## src/rtl/mod_exp_pkg.sv

```systemverilog
// Shared constants and FSM state type for the modular exponentiation engine.
// Optional feature macro: RSA_MODEXP_BASE_REDUCE_EN (reduce base mod n first).
package mod_exp_pkg;

  localparam int W  = 64;
  localparam int LW = 8;

  // exp_len value meaning "exponent is zero".
  localparam logic [LW-1:0] EXP_LEN_ZERO = 8'hFF;

  // Edges from an mm_start sample to the mm_done sample.
  localparam int MM_LATENCY = 65;

  typedef enum logic [2:0] {
    IDLE   = 3'd0,
    CHECK  = 3'd1,
    REDUCE = 3'd2,
    ITER   = 3'd3,
    SQR    = 3'd4,
    MUL    = 3'd5,
    DONE   = 3'd6
  } state_e;

endpackage

```

## src/rtl/mod_exp_mod_mul.sv

```systemverilog
// Bit-serial interleaved shift-add modular multiplier: p = a*b mod n.
// a is scanned MSB-first, one bit per cycle. Requires b < n and n >= 2.
// Timing: mm_start sampled at edge t loads the operands, edges t+1..t+64
// perform the 64 steps, mm_done is high in the cycle after edge t+64 so the
// consumer samples done and p at edge t+65.
module mod_mul #(
  parameter int W = mod_exp_pkg::W
) (
  input  logic         clk,
  input  logic         rstn,
  input  logic         mm_start,
  input  logic [W-1:0] a,
  input  logic [W-1:0] b,
  input  logic [W-1:0] n,
  output logic [W-1:0] p,
  output logic         mm_done
);

  localparam int CW = $clog2(W);

  logic [W-1:0]  a_q, b_q, n_q, p_q;
  logic [CW-1:0] cnt_q;
  logic          run_q, done_q;

  logic [W:0] dbl, dbl_red, add, add_red, step;

  // One step: P = 2P mod n, then P = P + b mod n when the current a-bit is set.
  // Intermediates carry one extra bit so 2P and P+b cannot overflow.
  always_comb begin
    dbl     = {p_q, 1'b0};
    dbl_red = (dbl >= {1'b0, n_q}) ? dbl - {1'b0, n_q} : dbl;
    add     = dbl_red + {1'b0, b_q};
    add_red = (add >= {1'b0, n_q}) ? add - {1'b0, n_q} : add;
    step    = a_q[W-1] ? add_red : dbl_red;
  end

  // Operand load on start, then W shift-add steps; done pulses after the last.
  always_ff @(posedge clk or negedge rstn) begin
    if (!rstn) begin
      a_q    <= '0;
      b_q    <= '0;
      n_q    <= '0;
      p_q    <= '0;
      cnt_q  <= '0;
      run_q  <= 1'b0;
      done_q <= 1'b0;
    end else begin
      done_q <= 1'b0;
      if (mm_start) begin
        a_q   <= a;
        b_q   <= b;
        n_q   <= n;
        p_q   <= '0;
        cnt_q <= '0;
        run_q <= 1'b1;
      end else if (run_q) begin
        p_q   <= step[W-1:0];
        a_q   <= {a_q[W-2:0], 1'b0};
        cnt_q <= cnt_q + CW'(1);
        if (cnt_q == CW'(W - 1)) begin
          run_q  <= 1'b0;
          done_q <= 1'b1;
        end
      end
    end
  end

  assign p       = p_q;
  assign mm_done = done_q;

endmodule

```

## src/rtl/mod_exp.sv

```systemverilog
// Left-to-right binary modular exponentiation: result = base^exp mod n.
// Launched by md_start from the bit-length stage (exp_len = MSB index of exp).
// Optional macro RSA_MODEXP_BASE_REDUCE_EN adds a REDUCE pass (base mod n)
// so any base is legal; without it the caller guarantees base < n.
// Handshake: md_start is a one-cycle pulse accepted only in IDLE (never
// queued); busy is high while an exponentiation is in flight; md_end pulses
// for one cycle with result valid and result holds until the next completion.
module mod_exp #(
  parameter int W  = mod_exp_pkg::W,
  parameter int LW = mod_exp_pkg::LW
) (
  input  logic                  clk,
  input  logic                  rstn,
  input  logic                  md_start,
  input  logic [W-1:0]          base,
  input  logic [W-1:0]          exp,
  input  logic [LW-1:0]         exp_len,
  input  logic [W-1:0]          n,
  output logic                  busy,
  output logic [W-1:0]          result,
  output logic                  md_end,
  output mod_exp_pkg::state_e   dbg_state
);

  import mod_exp_pkg::*;

  localparam int IW = $clog2(W);

  state_e        state_q, state_d;
  logic [W-1:0]  base_q, exp_q, n_q, br_q, r_q, result_q;
  logic [LW-1:0] i_q;
  logic          mm_pend_q;

  logic          mm_start, mm_done;
  logic [W-1:0]  mm_a, mm_b, mm_p;
  logic          early_exit;

  assign early_exit = (n_q < W'(2)) || (i_q == EXP_LEN_ZERO);

  // Multiplier launch: squares start from ITER so ITER+SQR spans one 66-cycle
  // slot; MUL and REDUCE start in their own first cycle (also 66 cycles).
  always_comb begin
    mm_start = 1'b0;
    mm_a     = r_q;
    mm_b     = r_q;
    case (state_q)
      ITER:   mm_start = (i_q != '0);
      MUL: begin
        mm_b     = br_q;
        mm_start = !mm_pend_q;
      end
`ifdef RSA_MODEXP_BASE_REDUCE_EN
      REDUCE: begin
        mm_a     = base_q;
        mm_b     = W'(1);
        mm_start = !mm_pend_q;
      end
`endif
      default: ;
    endcase
  end

  // Next-state logic.
  always_comb begin
    state_d = state_q;
    case (state_q)
      IDLE:   if (md_start) state_d = CHECK;
      // Early exits preload R and i=0 and leave through ITER, so every
      // completion takes the same ITER->DONE path (md_end two cycles after start).
      CHECK: begin
`ifdef RSA_MODEXP_BASE_REDUCE_EN
        state_d = early_exit ? ITER : REDUCE;
`else
        state_d = ITER;
`endif
      end
`ifdef RSA_MODEXP_BASE_REDUCE_EN
      REDUCE: if (mm_done) state_d = ITER;
`endif
      ITER:   state_d = (i_q == '0) ? DONE : SQR;
      SQR:    if (mm_done) state_d = exp_q[i_q[IW-1:0]] ? MUL : ITER;
      MUL:    if (mm_done) state_d = ITER;
      DONE:   state_d = IDLE;
      default: state_d = IDLE;
    endcase
  end

  // State register.
  always_ff @(posedge clk or negedge rstn) begin
    if (!rstn) state_q <= IDLE;
    else       state_q <= state_d;
  end

  // Tracks an outstanding multiply so MUL/REDUCE launch exactly once.
  always_ff @(posedge clk or negedge rstn) begin
    if (!rstn)         mm_pend_q <= 1'b0;
    else if (mm_start) mm_pend_q <= 1'b1;
    else if (mm_done)  mm_pend_q <= 1'b0;
  end

  // Operand capture, running value R, bit index i and the result register.
  always_ff @(posedge clk or negedge rstn) begin
    if (!rstn) begin
      base_q   <= '0;
      exp_q    <= '0;
      n_q      <= '0;
      br_q     <= '0;
      r_q      <= '0;
      i_q      <= '0;
      result_q <= '0;
    end else begin
      case (state_q)
        IDLE: if (md_start) begin
          base_q <= base;
          exp_q  <= exp;
          n_q    <= n;
          br_q   <= base;
          i_q    <= exp_len;
        end
        CHECK: begin
          if (n_q < W'(2)) begin
            r_q <= '0;
            i_q <= '0;
          end else if (i_q == EXP_LEN_ZERO) begin
            r_q <= W'(1);
            i_q <= '0;
          end else begin
            r_q <= base_q;
          end
        end
`ifdef RSA_MODEXP_BASE_REDUCE_EN
        REDUCE: if (mm_done) begin
          r_q  <= mm_p;
          br_q <= mm_p;
        end
`endif
        ITER: begin
          if (i_q == '0) result_q <= r_q;
          else           i_q      <= i_q - LW'(1);
        end
        SQR:  if (mm_done) r_q <= mm_p;
        MUL:  if (mm_done) r_q <= mm_p;
        default: ;
      endcase
    end
  end

  mod_mul #(.W(W)) u_mod_mul (
    .clk      (clk),
    .rstn     (rstn),
    .mm_start (mm_start),
    .a        (mm_a),
    .b        (mm_b),
    .n        (n_q),
    .p        (mm_p),
    .mm_done  (mm_done)
  );

  assign busy      = (state_q == REDUCE) || (state_q == ITER) ||
                     (state_q == SQR)    || (state_q == MUL);
  assign md_end    = (state_q == DONE);
  assign result    = result_q;
  assign dbg_state = state_q;

endmodule

```

## config.mk

```make
export PLATFORM = asap7
export DESIGN_NAME = mod_exp
export DESIGN_NICKNAME = d
export VERILOG_FILES = /design/src/rtl/mod_exp_pkg.sv /design/src/rtl/mod_exp_mod_mul.sv /design/src/rtl/mod_exp.sv
export SDC_FILE = /design/constraint.sdc
export NUM_CORES = 2
export LEC_CHECK = 0
export BUFFER_PORTS_ARGS = -buffer_cell BUFx3_ASAP7_75t_R
export CORE_MARGIN = 3
export CORE_UTILIZATION = 55
export CORNER = BC
export CTS_CLUSTER_SIZE = 14
export DETAILED_ROUTE_END_ITERATION = 10
export PLACE_DENSITY = 0.78
export SLEW_MARGIN = 10
export SYNTH_ARGS = -nofsm -noshare
export SYNTH_HDL_FRONTEND = slang
export SYNTH_HIERARCHICAL = 1
export SYNTH_MINIMUM_KEEP_SIZE = 0
export SYNTH_SLANG_ARGS = --single-unit
```

## constraint.sdc

```tcl
# times in ps, capacitances in fF
create_clock -name clk -period 1205 [get_ports clk]
set_input_delay 180.75 -clock clk [delete_from_list [all_inputs] [get_ports clk]]
set_output_delay 180.75 -clock clk [all_outputs]
set_load 3 [all_outputs]
```

==> flow_metrics.env <==
export IMPL_required_ps=1282
export IMPL_grt_pass1_vias=57660
export IMPL_maxSlewHeadroom=0.02405
export IMPL_grt_pass1_wl_um=36120
export IMPL_maxSlewViolCount=0
export IMPL_max_freq_mhz=957.9
export IMPL_ys_flop_type="DFFASRHQNx1"
export IMPL_dp_hpwl_um=19910
export IMPL_dr_total_vias=69010
export IMPL_synth_top_area_cell="DFFASRHQNx1"
export IMPL_critPathCaptureType="flip-flop"
export IMPL_grt_max_degree=161
export IMPL_route_detailed_drc=0
export IMPL_synth_top_area_share=0.2782
export IMPL_fin_setup_tns_ps=0
export IMPL_ioPinCount=272
export IMPL_drtIter0Drc=2230
export IMPL_setup_violations=0
export IMPL_num_nets_final=7151
export IMPL_fillers=7343
export IMPL_fp_row_count=141
export IMPL_dr_pass1_iters=6
export IMPL_post_route_period_util=0.8664
export IMPL_maxCapViolCount=0
export IMPL_post_drt_wl_per_cell_um=3.534
export IMPL_routabilityCongestion=0.7165
export IMPL_hold_ws_ps=42.38
export IMPL_core_area_um2=1462
export IMPL_postSynthAreaPerCell_um2=0.1276
export IMPL_htree_levels=2
export IMPL_outcome="finished, final reports clean"
export IMPL_insertedDiodeCount=0
export IMPL_holdBufCountCts=0
export IMPL_cts_setup_buffers=0
export IMPL_initial_core_util=0.5557
export IMPL_ant_nets=0
export IMPL_cts_max_path_buffers=3
export IMPL_holdPathStages=2
export IMPL_fp_dieArea_um2=1974
export IMPL_start_kind="flip-flop"
export IMPL_cts_resized=0
export IMPL_path_max_fanout=52
export IMPL_die_w_um=44.43
export IMPL_worst_setup_path_type="reg2reg"
export IMPL_cts_inserted_buffers=48
export IMPL_grt_overflow_total=0
export IMPL_worst_r2r_cell_count=25
export IMPL_worst_setup_hold_path_clk_slew_ps=11
export IMPL_fin_util=0.5907
export IMPL_skew_ps=13.60
export IMPL_synth_area_leaders="DFFASRHQNx1, AO21x1, NAND2x1"
export IMPL_die_h_um=44.43
export IMPL_arrival_ps=1121
export IMPL_syn_inst=6367
export IMPL_async_flop_share=1.000
export IMPL_clkLatencyLatePin_ps=86
export IMPL_layout_drive_gt1_share=0.3150
export IMPL_worst_pin_slew_ps=312.3
export IMPL_syn_to_final_growth_pct=6.310
export IMPL_hp_class="reg2reg"
export IMPL_rsz0062_at_grt="false"
export IMPL_fin_crit_ps=1044
export IMPL_seq_area_frac_synth=0.2782
export IMPL_hold_viol=0
export IMPL_ys_ff_latch=596
export IMPL_io_buffer_count=271
export IMPL_cts_sinks=596
export IMPL_syn_area_um2=812.2
export IMPL_yosysUniqueCellTypes=62
export IMPL_avgViaCountPerCell=9.455
export IMPL_clockRootBuffer="BUFx8"
export IMPL_wl_um=25790
export IMPL_cts_tree="built"
export IMPL_gr_usage_all_layers=0.1485
export IMPL_ys_warn_count=33
## cells by family (layout without fill, tap and decap cells)
logic type	Yosys count	in the layout	synth area share
other	2	596	0.0001077
XOR/XNOR	319	319	0.06330
AO/OA/AOI/OAI	2075	2075	0.3009
AND/OR/NAND/NOR	2350	2350	0.2727
buffers and inverters	915	900	0.06669
flip-flops	596	596	0.2782
adder cells (fa/ha/maj)	110	110	0.01813
## stage by stage
| stage | std cells | instance area, um2 | worst slack [ps] |
|---|---|---|---|
| after floorplan | 6961 | 838.2 | 314.9 |
| after detailed placement | 7242 | 845.9 | 208.3 |
| after global routing | 7299 | 863.4 | 166.7 |
| after global placement | 7242 | 845.9 | 216.0 |
| after CTS | 7294 | 861.8 | 210.7 |
| final | 7299 | 863.4 | 161.0 |
## flip-flops by register name (all words and copies together), names as in the netlist
register           flops
br_q                  64
dbg_state              3
exp_q                 64
i_q                    8
mm_a                  64
mm_pend_q              1
n_q                   64
result                64
u_mod_mul/a_q         64
u_mod_mul/b_q         64
u_mod_mul/cnt_q        6
u_mod_mul/mm_done      1
u_mod_mul/n_q         64
u_mod_mul/p           64
u_mod_mul/run_q        1
## layout make-up
type	instances	area [um2]	share of cell area
inverters	536	23.71	0.02746
clock inverters	3	1.064	0.001233
well taps	353	10.29	0.01192
multi-input cells	4854	532.5	0.6167
clock buffers	49	14.84	0.01719
repair buffers	312	29.07	0.03367
flip-flops and latches	596	225.9	0.2617
tie cells	596	26.07	0.03019
## critical path, cell delays in order (launching register included)
cell,delay (ps)
DFFASRHQNx1,72
INVx1,42
OA211x2,42
OA21x2,21
AO211x2,28
AO32x1,35
OR3x2,28
OR3x2,53
BUFx6f,40
OA211x2,58
OR3x2,35
XOR2x2,41
AND4x2,36
AO221x2,38
OR5x1,20
AND4x1,29
AND4x1,27
OR2x2,20
NAND3x1,10
OR5x1,33
OR5x1,32
OA211x2,62
NAND2x2,88
AND3x1,35
XNOR2x2,25
AO222x2,28
## cell usage in the layout, fill, tap and decap left out, types with 60 or more instances in the layout
cell type,synthesis,final
AND3x1,239,237
AND4x1,165,165
XNOR2x2,257,257
MAJx2,106,106
AOI21x1,100,100
NAND2x1,515,515
OR4x1,138,138
AND2x2,484,483
OR3x1,164,163
AO32x1,74,74
OR2x2,134,134
DFFASRHQNx1,596,596
AO21x1,739,738
NOR2x1,301,301
OAI21x1,132,132
BUFx3,56,298
INVx1,521,519
AO221x1,135,135
OA211x2,175,175
OA21x2,374,374
TIEHIx1,2,596
AO22x1,65,65
OA31x2,60,60
## path summary, 6_finish.rpt
check | startpoint | end | slack, ps
max | u_mod_mul/p[43] | u_mod_mul/p[51] | 161
min | mm_a[51] | result[51] | 42
max reg2reg | u_mod_mul/p[43] | u_mod_mul/p[51] | 161
min reg2reg | mm_a[51] | result[51] | 42
max in group asynchronous | rstn | exp_q[56] | 824
min in group asynchronous | rstn | br_q[14] | 100
## synthesized netlist by cell type (59+ instances only)
master / instances
AND4x1: 165
AO31x2: 59
AO32x1: 74
BUFx2: 291
OR3x1: 164
AO21x1: 739
AO221x1: 135
DFFASRHQNx1: 596
OA31x2: 60
MAJx2: 106
INVx1: 521
OAI21x1: 132
AOI21x1: 100
AND2x2: 484
NAND2x1: 515
NOR2x1: 301
OR4x1: 138
AND3x1: 239
OA21x2: 374
AO22x1: 65
OR2x2: 134
OA211x2: 175
XNOR2x2: 257
## per-layer routing
layer  GRT usage  wire (um)  share of wire  vias up
M1             -          -              -    23290
M2        0.3307       7707           0.30    37010
M3        0.2750      11300           0.44     7709
M4       0.08672       5524           0.21      954
M5       0.03992       1197          0.046       51
M6     0.0006487         53         0.0021        6
M7     0.0001968          8        0.00031        -
Power is not shown: default switching activity piles up to over one toggle a cycle in this logic, so the estimate is an artifact.
